File: src/rtl/wisc_alu.sv
// wisc_alu: WISC-15 execute-stage ALU. Result is purely combinational; the
// z/n/v condition flags are registered for later conditional branches.
// Build option: define ALU_SAT_EN to saturate ADD/SUB results on signed
// overflow instead of wrapping modulo 2^16.

// One barrel-shifter stage: optionally shifts by SH positions.
// The fill bit is used for right shifts only; left shifts always zero fill.
module wisc_alu_shift_stage #(
  parameter int SH = 1
) (
  input  logic [15:0] din,
  input  logic        en,
  input  logic        left,
  input  logic        fill,
  output logic [15:0] dout
);

  // Shift by SH when this stage's amount bit is set, else pass through
  always_comb begin
    dout = din;
    if (en) begin
      if (left) dout = {din[15-SH:0], {SH{1'b0}}};
      else      dout = {{SH{fill}}, din[15:SH]};
    end
  end

endmodule

module wisc_alu (
  output logic [15:0] Result,
  output logic        v,
  output logic        n,
  output logic        z,
  input  logic [15:0] A,
  input  logic [15:0] B,
  input  logic [3:0]  Alu_Ctrl,
  input  logic        clk,
  input  logic        rst_n
);

  localparam logic [3:0] OP_ADD  = 4'b0000;
  localparam logic [3:0] OP_SUB  = 4'b0001;
  localparam logic [3:0] OP_NAND = 4'b0100;
  localparam logic [3:0] OP_XOR  = 4'b1000;
  localparam logic [3:0] OP_SLL  = 4'b1100;
  localparam logic [3:0] OP_SRL  = 4'b1110;
  localparam logic [3:0] OP_SRA  = 4'b1111;

  typedef struct packed {
    logic valid;  // recognised opcode: z is updated
    logic arith;  // ADD/SUB: n and v are updated too
    logic sub;
    logic shift;
    logic left;
    logic arith_sh;
  } dec_t;

  dec_t        dec;
  logic [15:0] b_op;
  logic [15:0] sum;
  logic        ovf;
  logic [15:0] arith_res;
  logic [15:0] shift_res;
  logic [4:0][15:0] sh_pipe;

  // Decode the control code into orthogonal select bits
  always_comb begin
    dec = '0;
    unique case (Alu_Ctrl)
      OP_ADD:  begin dec.valid = 1'b1; dec.arith = 1'b1; end
      OP_SUB:  begin dec.valid = 1'b1; dec.arith = 1'b1; dec.sub = 1'b1; end
      OP_NAND: dec.valid = 1'b1;
      OP_XOR:  dec.valid = 1'b1;
      OP_SLL:  begin dec.valid = 1'b1; dec.shift = 1'b1; dec.left = 1'b1; end
      OP_SRL:  begin dec.valid = 1'b1; dec.shift = 1'b1; end
      OP_SRA:  begin dec.valid = 1'b1; dec.shift = 1'b1; dec.arith_sh = 1'b1; end
      default: dec = '0;
    endcase
  end

  // Shared adder: SUB is A + ~B + 1, so overflow reduces to the ADD rule on b_op
  always_comb begin
    b_op = dec.sub ? ~B : B;
    sum  = A + b_op + {15'd0, dec.sub};
    ovf  = (A[15] == b_op[15]) && (sum[15] != A[15]);
`ifdef ALU_SAT_EN
    // Positive operand overflowed upward, negative one overflowed downward
    if (ovf) arith_res = A[15] ? 16'h8000 : 16'h7FFF;
    else     arith_res = sum;
`else
    arith_res = sum;
`endif
  end

  // 1/2/4/8 barrel shifter driven by B[3:0]
  assign sh_pipe[0] = A;
  for (genvar g = 0; g < 4; g++) begin : g_sh
    wisc_alu_shift_stage #(.SH(1 << g)) u_stage (
      .din  (sh_pipe[g]),
      .en   (B[g]),
      .left (dec.left),
      .fill (dec.arith_sh & A[15]),
      .dout (sh_pipe[g+1])
    );
  end
  assign shift_res = sh_pipe[4];

  // Result mux; unrecognised codes produce zero
  always_comb begin
    Result = 16'h0000;
    if (dec.arith)                 Result = arith_res;
    else if (dec.shift)            Result = shift_res;
    else if (Alu_Ctrl == OP_NAND)  Result = ~(A & B);
    else if (Alu_Ctrl == OP_XOR)   Result = A ^ B;
  end

  // Condition flags: z on every valid op, n/v only on ADD/SUB
  always_ff @(posedge clk or negedge rst_n) begin
    if (!rst_n) begin
      z <= 1'b0;
      n <= 1'b0;
      v <= 1'b0;
    end else if (dec.valid) begin
      z <= (Result == 16'h0000);
      if (dec.arith) begin
        n <= Result[15];
        v <= ovf;
      end
    end
  end

endmodule

File: config.mk
export PLATFORM = ihp-sg13g2
export DESIGN_NAME = wisc_alu
export DESIGN_NICKNAME = d
export VERILOG_FILES = /design/src/rtl/wisc_alu.sv
export SDC_FILE = /design/constraint.sdc
export NUM_CORES = 1
export LEC_CHECK = 0
export ABC_AREA = 0
export BUFFER_PORTS_ARGS = -buffer_cell sg13g2_buf_4
export CORE_MARGIN = 25
export CORE_UTILIZATION = 50
export DETAILED_ROUTE_END_ITERATION = 10
export PLACE_DENSITY = 0.71
export SKIP_CTS_REPAIR_TIMING = 1
export SLEW_MARGIN = 10
export SYNTH_ARGS = -nofsm -noshare
export SYNTH_HDL_FRONTEND = slang
export SYNTH_SLANG_ARGS = --single-unit
File: constraint.sdc
create_clock -name clk -period 2.6 [get_ports clk]
set_clock_uncertainty 0.2 [all_clocks]
set_input_delay 0.13 -clock clk [delete_from_list [all_inputs] [get_ports clk]]
set_output_delay 0.13 -clock clk [all_outputs]
set_load 0.005 [all_outputs]
==> results of run 1 <==
-- cells by family (layout without fill, tap and decap cells) --
group	after synthesis	count (layout)
xor gates and xnor gates	41	41
and+or+nand+nor	324	324
AOI/OAI and AO/OA	238	238
muxes	33	33
buffers and inverters	126	290
DFF	3	3
-- cell usage in the layout, fill, tap and decap left out, drive strengths merged --
| cell | instances |
|---|---|
| a21o | 12 |
| a21oi | 79 |
| a221oi | 25 |
| a22oi | 26 |
| and2 | 15 |
| and3 | 2 |
| and4 | 3 |
| buf | 255 |
| dfrbpq | 3 |
| dlygate4sd3 | 1 |
| inv | 34 |
| mux2 | 24 |
| mux4 | 9 |
| nand2 | 82 |
| nand2b | 18 |
| nand3 | 41 |
| nand3b | 8 |
| nand4 | 6 |
| nor2 | 68 |
| nor2b | 9 |
| nor3 | 28 |
| nor4 | 13 |
| o21ai | 96 |
| or2 | 10 |
| or3 | 10 |
| or4 | 11 |
| xnor2 | 34 |
| xor2 | 7 |
-- worst min path at each step --
stage             startpoint  slack, ns            end
5_1_grt                B[14]       0.09  v$_DFFE_PN0P_
3_5_place_dp   n$_DFFE_PN0P_       0.10  n$_DFFE_PN0P_
2_1_floorplan          rst_n       0.03  n$_DFFE_PN0P_
4_1_cts                rst_n      -0.04  n$_DFFE_PN0P_
6_report               B[14]       0.07  v$_DFFE_PN0P_
3_3_place_gp   n$_DFFE_PN0P_        0.1  n$_DFFE_PN0P_
-- sequential cells by signal (all words and copies together) (netlist names) --
name and count:
n 1, v 1, z 1
-- area by class of cell --
type | instances | area (sq um) | area share
inverters | 33 | 181 | 0.0189
multi-input cells | 636 | 6760 | 0.705
clock inverters | 1 | 5.44 | 0.000568
repair buffers | 253 | 2450 | 0.256
flip-flops and latches | 3 | 147 | 0.0153
clock buffers | 3 | 43.5 | 0.00454
-- power by group --
group          internal [uW]  total [uW]  switching, uW
clock                   43.0        60.4           17.1
combinational            306         679            373
sequential              73.4        76.2           2.80
-- worst max-delay path: stages --
cell	delay (ns)
sg13g2_buf_16	0.06
sg13g2_or3_1	0.21
sg13g2_nor2_2	0.15
sg13g2_buf_8	0.11
sg13g2_nand2b_1	0.09
sg13g2_and4_1	0.12
sg13g2_or4_1	0.23
sg13g2_a21o_2	0.19
sg13g2_a21oi_2	0.11
sg13g2_buf_1	0.14
sg13g2_nor4_2	0.06
sg13g2_or4_1	0.25
sg13g2_a221oi_1	0.19
sg13g2_or3_1	0.17
sg13g2_a21oi_2	0.08
sg13g2_nand2_2	0.05
sg13g2_buf_8	0.07
-- per-layer routing --
metal   up-vias  routed length, um  global-route usage
Metal1     3050                  -                   -
Metal2     2961              10900               0.245
Metal3      445              11100               0.161
Metal4       16               2450             0.00823
Metal5        -                105                   0
-- stage by stage --
stage	instance area [sq um]	TNS, ns	instances	setup slack (ns)	utilization
2_1_floorplan	7890	0	765	0.00270	-
3_3_place_gp	9210	-0.125	909	-0.122	0.610
3_5_place_dp	9210	-0.352	909	-0.171	0.610
4_1_cts	9260	-0.126	913	-0.0971	0.613
5_1_grt	9590	-0.946	929	-0.244	0.635
6_report	9590	-0.294	929	-0.151	0.635
==> metrics.yaml, run 1 <==
critical_path:
  end_kind: "output pin"
  timing.critical_path.fanout_max: 5
  setup.worst_path.start: "Alu_Ctrl[1]"
  start_kind: "input port"
  worst_r2r_path_depth: 2
  ff2ff_setup_slack_ns: 1.94
  timing.setup.critical_path_class: "in -> out"
  critPathCapture: "Result[15]"
  regToRegStartpoint: "z$_DFFE_PN0P_"
  crit-reg2reg-capture: "z$_DFFE_PN0P_"
  worst-endpoint-required_ns: 2.27
  timing.critical_path.arrival_ns: 2.42
logic_synthesis:
  flip_flop_and_latch_count_after_synthesis: 3
  post_synth_instance_area_sq_um: 7890
  post_synth_mux_area_share: 0.0987
  largest_family_of_logic_cells_by_synthesized_area: "simple AND/OR/NAND/NOR gates"
  postSynthAreaPerCell_sq_um: 10.3
  synth.top_cells.by_area: "sg13g2_o21ai_1 (11%), sg13g2_a21oi_1 (8.9%), sg13g2_nand2_1 (7.4%)"
  post_synth_and_or_nand_nor_area_fraction: 0.368
  synthFlopType: "sg13g2_dfrbpq_1"
  yosysUniqueCellTypes: 40
  synth_compound_area_frac: 0.304
  post_synthesis_net_count: 803
  yosysMostFrequentCell: "sg13g2_o21ai_1"
  synth-seq-area-share: 0.0186
  postSynthCellCount: 765
  yosys.area_share.xor_xnor: 0.0755
  netlist.area_leader.share: 0.110
  ys.warnings.count: 1
  yosys.area.top_type: "sg13g2_o21ai_1"
  synthTopCellsByCount: "sg13g2_o21ai_1 (96), sg13g2_nand2_1 (80), sg13g2_a21oi_1 (77), sg13g2_buf_1 (67), sg13g2_nor2_1 (67)"
sta:
  final.period_utilization: 1.06
  final-max-slew-violation-count: 0
  fin_crit_ns: 2.75
  rsz_0062_raised_after_global_routing: "true"
  timing.final.hold_violations: 0
  max_fanout_violation_count: 0
  holdWs_ns: 0.0712
  setup_violations: 4
  max_slew.worst_pin.slew_ns: 0.331
  worst_slew_margin_rel: 0.868
  layout_setup_ws_ns: -0.151
  timing.fmax_ghz: 0.364
drt:
  detail_route.wirelength_mm: 24.5
  drtPass1Iterations: 5
  vias: 6472
  routed_wire_length_per_instance_um: 26.4
  initialDrtViolationCount: 749
  route.antenna.remaining_nets: 0
  vias_per_cell: 6.97
  drt_drc_violations_left: 0
hold_path:
  min_delay_path_depth: 3
  worst_hold_path_type: "in -> reg"
die:
  tap_count: 0
  placement_rows: 32
  fp.dieH_um: 176
  initial_utilization: 0.522
  die-area_sq_um: 30800
  design.core.area_sq_um: 15100
  width_of_the_die_um: 176
  pin_count: 57
global_route:
  grtUsageTotal: 0.101
  global_route.overflow_total: 0
  antenna_found_initial: 0
  grt_start_max_net_pins: 9
  wire_length_of_the_first_global_routing_pass_mm: 37.6
  first_global_vias: 5828
cts:
  cts_made_buffers: 3
  h_tree_level_count: 1
  root_buffer: "sg13g2_buf_4"
  cts_tree: "built"
  clock-sinks: 3
  clkLatencyLatePin_ns: 0.15
  path_clk_slew_ns: 0.03
  clock_tree.buffer_depth: 2
status:
  failed_checks: "setup timing"
  run_status: "finished with violations"
place:
  detailedPlacementHpwl_mm: 20.3
  routabilityCongestion: 0.604
  io_buffers: 56
layout:
  drive_above_1_share: 0.116
  syn_to_final_growth_pct: 21.6
  design.final.nets: 968
  n_fill_cell: 903
  diodes: 0
run:
  maxCapViolCount: 0
power_and_ir_drop:
  worst_ir_drop_vdd_uv: 2860
  total_power_uw: 815
  static-leakage-power_uw: 0.388
  p_per_area_nw_per_um2: 85.0
Note: power is estimated with default switching activity, not from simulation.
==> run 2: changes to the inputs <==
--- a/config.mk
+++ b/config.mk
@@ -10,7 +10,7 @@
 export CORE_MARGIN = 25
 export CORE_UTILIZATION = 50
 export DETAILED_ROUTE_END_ITERATION = 10
-export PLACE_DENSITY = 0.71
+export PLACE_DENSITY = 0.81
 export SKIP_CTS_REPAIR_TIMING = 1
 export SLEW_MARGIN = 10
 export SYNTH_ARGS = -nofsm -noshare
==> run 2 against run 1 <==
  * The run still ends with setup timing unresolved
  * Critical path type unchanged
  * Final cell count down 3.8%
  * Global-route usage shrank 0.21 points
  * Total power is 2.4% lower
  * Combinational power decreased by 2.9%
  * Design area shrank 3.2%
  * Clock power is essentially flat
  * Flip-flop and latch count unchanged
==> metrics.yaml, run 2 (synthesis gave the netlist of run 1 again) <==
status:
  run_status: "finished with violations"  # unchanged
  failed_checks: "setup timing"  # unchanged
die:
  placement_rows: 32  # unchanged
  pin_count: 57  # unchanged
  width_of_the_die_um: 176  # unchanged
  design.core.area_sq_um: 15100  # unchanged
  fp.dieH_um: 176  # unchanged
  initial_utilization: 0.522  # unchanged
  die-area_sq_um: 30800  # unchanged
  tap_count: 0  # unchanged
critical_path:
  timing.critical_path.fanout_max: 5  # unchanged
  start_kind: "input port"  # unchanged
  worst-endpoint-required_ns: 2.27  # about the same
  critical_path.cell_chain: "buf_16 -> or3_1 -> nor2_2 -> buf_1 -> mux2_1 -> a221oi_1 -> buf_2 -> or4_1 -> a21o_2 -> a22oi_1 -> or4_2 -> buf_2 -> nand3_1 -> a221oi_1 -> or3_1 -> a21oi_2 -> nand2_2 -> buf_8"  # was buf_16 -> or3_1 -> nor2_2 -> buf_8 -> nand2b_1 -> and4_1 -> or4_1 -> a21o_2 -> a21oi_2 -> buf_1 -> nor4_2 -> or4_1 -> a221oi_1 -> or3_1 -> a21oi_2 -> nand2_2 -> buf_8
  critPathTopFamily: "simple AND/OR/NAND/NOR gates"  # unchanged
  timing.setup.critical_path_class: "in -> out"  # unchanged
  end_kind: "output pin"  # unchanged
  worstPathBufferInverterCount: 5  # was 4
  critical_path_cell_with_the_highest_stage_delay: "sg13g2_or4_2"  # was sg13g2_or4_1
  max_stage_delay_ns: 0.28  # was 0.25 ns
  timing.critical_path.arrival_ns: 2.41  # was 2.42 ns
sta:
  max_fanout_violation_count: 0  # unchanged
  worst_slew_margin_rel: 0.835  # was 0.868
  timing.fmax_ghz: 0.366  # was 0.364 GHz
  final.period_utilization: 1.05  # was 1.06
  rsz_0062_raised_after_global_routing: "true"  # unchanged
  setup_violations: 3  # was 4
  holdWs_ns: 0.0486  # was 0.0712 ns
  max_slew.worst_pin.slew_ns: 0.414  # was 0.331 ns
  layout_setup_ws_ns: -0.136  # was -0.151 ns
  fin_crit_ns: 2.74  # was 2.75 ns
  timing.final.hold_violations: 0  # unchanged
  final-max-slew-violation-count: 0  # unchanged
  totalNegativeSetupSlack_ns: -0.199  # was -0.294 ns
cts:
  cts_made_buffers: 3  # unchanged
  h_tree_level_count: 1  # unchanged
  clkLatencyLatePin_ns: 0.15  # about the same
  clock_tree.buffer_depth: 2  # unchanged
  path_clk_slew_ns: 0.03  # about the same
  cts_tree: "built"  # unchanged
  root_buffer: "sg13g2_buf_4"  # unchanged
  clock-sinks: 3  # unchanged
global_route:
  grt_util_metal2: 0.242  # was 0.245
  grt_start_max_net_pins: 9  # unchanged
  groute.layer.metal4.usage: 0.0120  # was 0.00823
  global_route.overflow_total: 0  # unchanged
  wire_length_of_the_first_global_routing_pass_mm: 37.2  # was 37.6 mm
  first_global_vias: 5881  # was 5828
  metal3_usage: 0.153  # was 0.161
  antenna_found_initial: 0  # unchanged
  grtUsageTotal: 0.0990  # was 0.101
  grt_most_used_layer: "Metal2"  # unchanged
place:
  placement.setup.worst_slack_ns: -0.217  # was -0.171 ns
  detailedPlacementHpwl_mm: 20.1  # was 20.3 mm
  io_buffers: 56  # unchanged
  routabilityCongestion: 0.651  # was 0.604
power_and_ir_drop:
  worst_ir_drop_vdd_uv: 1920  # was 2860 uV
  power.switching_fraction: 0.490  # was 0.482
  sequentialPowerShare: 0.096  # was 0.093
  static-leakage-power_uw: 0.417  # was 0.388 uW
  clock_power_share: 0.076  # was 0.074
  p_per_area_nw_per_um2: 85.7  # was 85.0 nW/um^2
  p_sw_uw: 390  # was 393 uW
  power.internal_uw: 405  # was 422 uW
  share_comb_of_total_power: 0.828  # was 0.832
  total_power_uw: 795  # was 815 uW
hold_path:
  worst_hold_path_type: "in -> reg"  # unchanged
drt:
  vias_per_cell: 7.20  # was 6.97
  detail_route.wirelength_mm: 24.6  # was 24.5 mm
  vias: 6441  # was 6472
  drt_drc_violations_left: 0  # unchanged
  drtPass1Iterations: 5  # unchanged
  routed_wire_length_per_instance_um: 27.5  # was 26.4 um
  route.antenna.remaining_nets: 0  # unchanged
  initialDrtViolationCount: 772  # was 749
layout:
  n_fill_cell: 868  # was 903
  diodes: 0  # unchanged
  layout.cells.most_common_list: "sg13g2_buf_1 (134), sg13g2_o21ai_1 (96), sg13g2_a21oi_1 (77), sg13g2_nand2_1 (77), sg13g2_nor2_1 (66)"  # was sg13g2_buf_1 (170), sg13g2_o21ai_1 (96), sg13g2_nand2_1 (78)
  design.final.nets: 933  # was 968
  top_regs: "n x1, v x1, z x1"  # unchanged
  syn_to_final_growth_pct: 17.7  # was 21.6%
  commonest_non_fill_non_tap_cell_in_the_layout: "sg13g2_buf_1"  # unchanged
  drive_above_1_share: 0.121  # was 0.116
run:
  maxCapViolCount: 0  # unchanged
[run 2: metrics by stage]
step / std cells / util / area (sq um)
2_1_floorplan: 765 / - / 7890
3_3_place_gp: 874 / 0.592 / 8930
3_5_place_dp: 874 / 0.592 / 8930
4_1_cts: 878 / 0.595 / 8980
5_1_grt: 894 / 0.615 / 9280
6_report: 894 / 0.615 / 9280
[run 2: final timing paths]
kind                                      end  slack [ns]  cells past startpoint           from
worst max-delay path               Result[15]       -0.14                     18    Alu_Ctrl[3]
worst min-delay path            v$_DFFE_PN0P_        0.05                      3          B[14]
worst max register to register  z$_DFFE_PN0P_        1.93                      2  z$_DFFE_PN0P_
worst min register to register  n$_DFFE_PN0P_        0.10                      2  n$_DFFE_PN0P_
max in group asynchronous       v$_DFFE_PN0P_        1.86                      2          rst_n
min in group asynchronous       n$_DFFE_PN0P_        0.32                      2          rst_n
[run 2: layout make-up]
type                            count  area [sq um]  area share
Sequential cell                     3           147      0.0158
Inverter                           33           181      0.0195
Multi-Input combinational cell    636          6740       0.726
Timing Repair Buffer              218          2170       0.234
Clock inverter                      1          5.44    0.000586
Clock buffer                        3          43.5     0.00469
[run 2: power by group through the flow]
stage          registers (uW)  clock network, uW  logic (uW)
2_1_floorplan            76.4                  0         414
3_3_place_gp             76.7                  0         592
3_5_place_dp             77.2                  0         612
4_1_cts                  76.9               59.0         615
5_1_grt                  77.6               63.4         707
6_report                 76.5               60.1         659
[run 2: metal layers]
metal	share of wire	routed length, um
Metal2	0.43	10600
Metal3	0.44	10800
Metal4	0.13	3180
Metal5	0.0024	60
[run 2: worst register-to-register path: stages, from the launching register on]
cell             delay (ns)
sg13g2_dfrbpq_1        0.18
sg13g2_and2_1          0.07
sg13g2_a21o_1          0.10
==> run 3: changes to the inputs <==
--- a/config.mk
+++ b/config.mk
@@ -11,6 +11,7 @@
 export CORE_UTILIZATION = 50
 export DETAILED_ROUTE_END_ITERATION = 10
 export PLACE_DENSITY = 0.81
+export SETUP_SLACK_MARGIN = 0.1
 export SKIP_CTS_REPAIR_TIMING = 1
 export SLEW_MARGIN = 10
 export SYNTH_ARGS = -nofsm -noshare
==> run 3 against run 2 <==
  * The run still ends with setup timing unresolved
  * Critical path type unchanged
  * Routed wire length fell by 2.1%
  * First-iteration DRC count is 1.3% lower
  * Non-clock buffer count grew 3
  * Clock power down 1%
==> metrics.yaml, run 3 (synthesis gave the netlist of run 1 again) <==
status:
  run_status: "finished with violations"  # unchanged
  failed_checks: "setup timing"  # unchanged
critical_path:
  setup.worst_path.start: "Alu_Ctrl[2]"  # was Alu_Ctrl[3]
  end_kind: "output pin"  # unchanged
  timing.critical_path.arrival_ns: 2.36  # was 2.41 ns
  regToRegStartpoint: "z$_DFFE_PN0P_"  # unchanged
  timing.setup.critical_path_class: "in -> out"  # unchanged
  critical_path.cell_chain: "buf_16 -> or3_1 -> buf_2 -> nor3_2 -> o21ai_1 -> and4_1 -> or4_1 -> a21o_2 -> a22oi_1 -> buf_2 -> nor4_2 -> or4_1 -> a221oi_1 -> or3_1 -> a21oi_2 -> nand2_1 -> buf_4"  # was buf_16 -> or3_1 -> nor2_2 -> buf_1 -> mux2_1 -> a221oi_1 -> buf_2 -> or4_1 -> a21o_2 -> a22oi_1 -> or4_2 -> buf_2 -> nand3_1 -> a221oi_1 -> or3_1 -> a21oi_2 -> nand2_2 -> buf_8
  timing.critical_path.fanout_max: 6  # was 5
  critical_path_cell_with_the_highest_stage_delay: "sg13g2_or4_1"  # was sg13g2_or4_2
  max_stage_delay_ns: 0.24  # was 0.28 ns
  worst-endpoint-required_ns: 2.27  # about the same
  start_kind: "input port"  # unchanged
cts:
  root_buffer: "sg13g2_buf_4"  # unchanged
  path_clk_slew_ns: 0.03  # about the same
  cts_tree: "built"  # unchanged
  clkLatencyLatePin_ns: 0.15  # about the same
  clock_tree.buffer_depth: 2  # unchanged
  clock-sinks: 3  # unchanged
  h_tree_level_count: 1  # unchanged
  cts_made_buffers: 3  # unchanged
layout:
  layout.cells.most_common_list: "sg13g2_buf_1 (139), sg13g2_o21ai_1 (96), sg13g2_nand2_1 (77)"  # was sg13g2_buf_1 (134), sg13g2_o21ai_1 (96), sg13g2_a21oi_1 (77), sg13g2_nand2_1 (77), sg13g2_nor2_1 (66)
  drive_above_1_share: 0.125  # was 0.121
  top_regs: "n x1, v x1, z x1"  # unchanged
  final_instance_area_sq_um: 9320  # was 9280 sq um
  commonest_non_fill_non_tap_cell_in_the_layout: "sg13g2_buf_1"  # unchanged
  diodes: 0  # unchanged
  n_fill_cell: 874  # was 868
  final_core_utilization: 0.617  # was 0.615
  design.final.nets: 936  # was 933
  syn_to_final_growth_pct: 18.2  # was 17.7%
sta:
  worst_slew_margin_rel: 0.830  # was 0.835
  final.period_utilization: 1.04  # was 1.05
  timing.final.hold_violations: 0  # unchanged
  layout_setup_ws_ns: -0.0917  # was -0.136 ns
  fin_crit_ns: 2.69  # was 2.74 ns
  totalNegativeSetupSlack_ns: -0.256  # was -0.199 ns
  max_slew.worst_pin.slew_ns: 0.425  # was 0.414 ns
  setup_violations: 4  # was 3
  rsz_0062_raised_after_global_routing: "true"  # unchanged
  timing.fmax_ghz: 0.372  # was 0.366 GHz
  max_fanout_violation_count: 0  # unchanged
  final-max-slew-violation-count: 0  # unchanged
die:
  die-area_sq_um: 30800  # unchanged
  pin_count: 57  # unchanged
  width_of_the_die_um: 176  # unchanged
  design.core.area_sq_um: 15100  # unchanged
  placement_rows: 32  # unchanged
  tap_count: 0  # unchanged
  fp.dieH_um: 176  # unchanged
  initial_utilization: 0.522  # unchanged
drt:
  vias_per_cell: 7.29  # was 7.20
  metal3_routed_wl_mm: 10.6  # was 10.8 mm
  route.antenna.remaining_nets: 0  # unchanged
  routedLengthmetal2_mm: 10.2  # was 10.6 mm
  routed_wire_length_per_instance_um: 26.9  # was 27.5 um
  drtPass1Iterations: 5  # unchanged
  dr_wl_metal4_mm: 3.18  # about the same
  dr.max_layer_used: "Metal5"  # unchanged
  initialDrtViolationCount: 762  # was 772
  drt_drc_violations_left: 0  # unchanged
  detail_route.wirelength_mm: 24.1  # was 24.6 mm
  vias: 6541  # was 6441
global_route:
  first_global_vias: 5761  # was 5881
  antenna_found_initial: 0  # unchanged
  grt_start_max_net_pins: 9  # unchanged
  global_route.overflow_total: 0  # unchanged
  wire_length_of_the_first_global_routing_pass_mm: 37.1  # was 37.2 mm
  grtUsageTotal: 0.0988  # was 0.0990
place:
  routabilityCongestion: 0.612  # was 0.651
  placedInstanceArea_sq_um: 8910  # was 8930 sq um
  io_buffers: 56  # unchanged
  detailedPlacementHpwl_mm: 19.9  # was 20.1 mm
  placement.setup.worst_slack_ns: -0.179  # was -0.217 ns
power_and_ir_drop:
  p_per_area_nw_per_um2: 85.1  # was 85.7 nW/um^2
  static-leakage-power_uw: 0.409  # was 0.417 uW
  worst_ir_drop_vdd_uv: 1640  # was 1920 uV
run:
  maxCapViolCount: 0  # unchanged
hold_path:
  worst_hold_path_type: "in -> reg"  # unchanged
  worst_hold_startpoint: "B[14]"  # unchanged
run 3: metrics by stage:
stage | std cells | total power (uW) | hold slack, ns
6_report | 897 | 793 | 0.0472
2_1_floorplan | 765 | 491 | 0.0270
5_1_grt | 897 | 850 | 0.0478
3_3_place_gp | 872 | 666 | 0.0915
4_1_cts | 876 | 748 | -0.0438
3_5_place_dp | 872 | 686 | 0.0963
run 3: worst paths after layout:
| path | to | slack [ns] | cells past startpoint |
|---|---|---|---|
| min in group asynchronous | n$_DFFE_PN0P_ | 0.33 | 2 |
| max | Result[15] | -0.09 | 17 |
| min reg2reg | n$_DFFE_PN0P_ | 0.10 | 2 |
| max in group asynchronous | v$_DFFE_PN0P_ | 1.85 | 2 |
| max reg2reg | z$_DFFE_PN0P_ | 1.93 | 2 |
| min | v$_DFFE_PN0P_ | 0.05 | 3 |
run 3: worst max-delay path, delay by kind of cell:
family	cells	cell delay, ns
buffers and inverters	4	0.43
and+or+nand+nor	8	1.12
AOI/OAI and AO/OA	5	0.67
run 3: metal layers:
layer | track usage | up-vias
Metal1 | - | 2987
Metal2 | 0.248 | 2946
Metal3 | 0.153 | 595
Metal4 | 0.00404 | 13
Metal5 | 0 | -
run 3: layout make-up:
type                       instances  area (sq um)  area share
timing repair buffer             221          2160       0.231
inverter                          33           181      0.0195
clock buffer                       3          43.5     0.00467
multi-input combinational        636          6780       0.728
sequential                         3           147      0.0158
clock inverter                     1          5.44    0.000584
run 3: where the power goes:
part	switching (uW)	internal, uW
Combinational	368	289
Clock	16.0	43.0
Sequential	2.73	73.4
Total	387	406
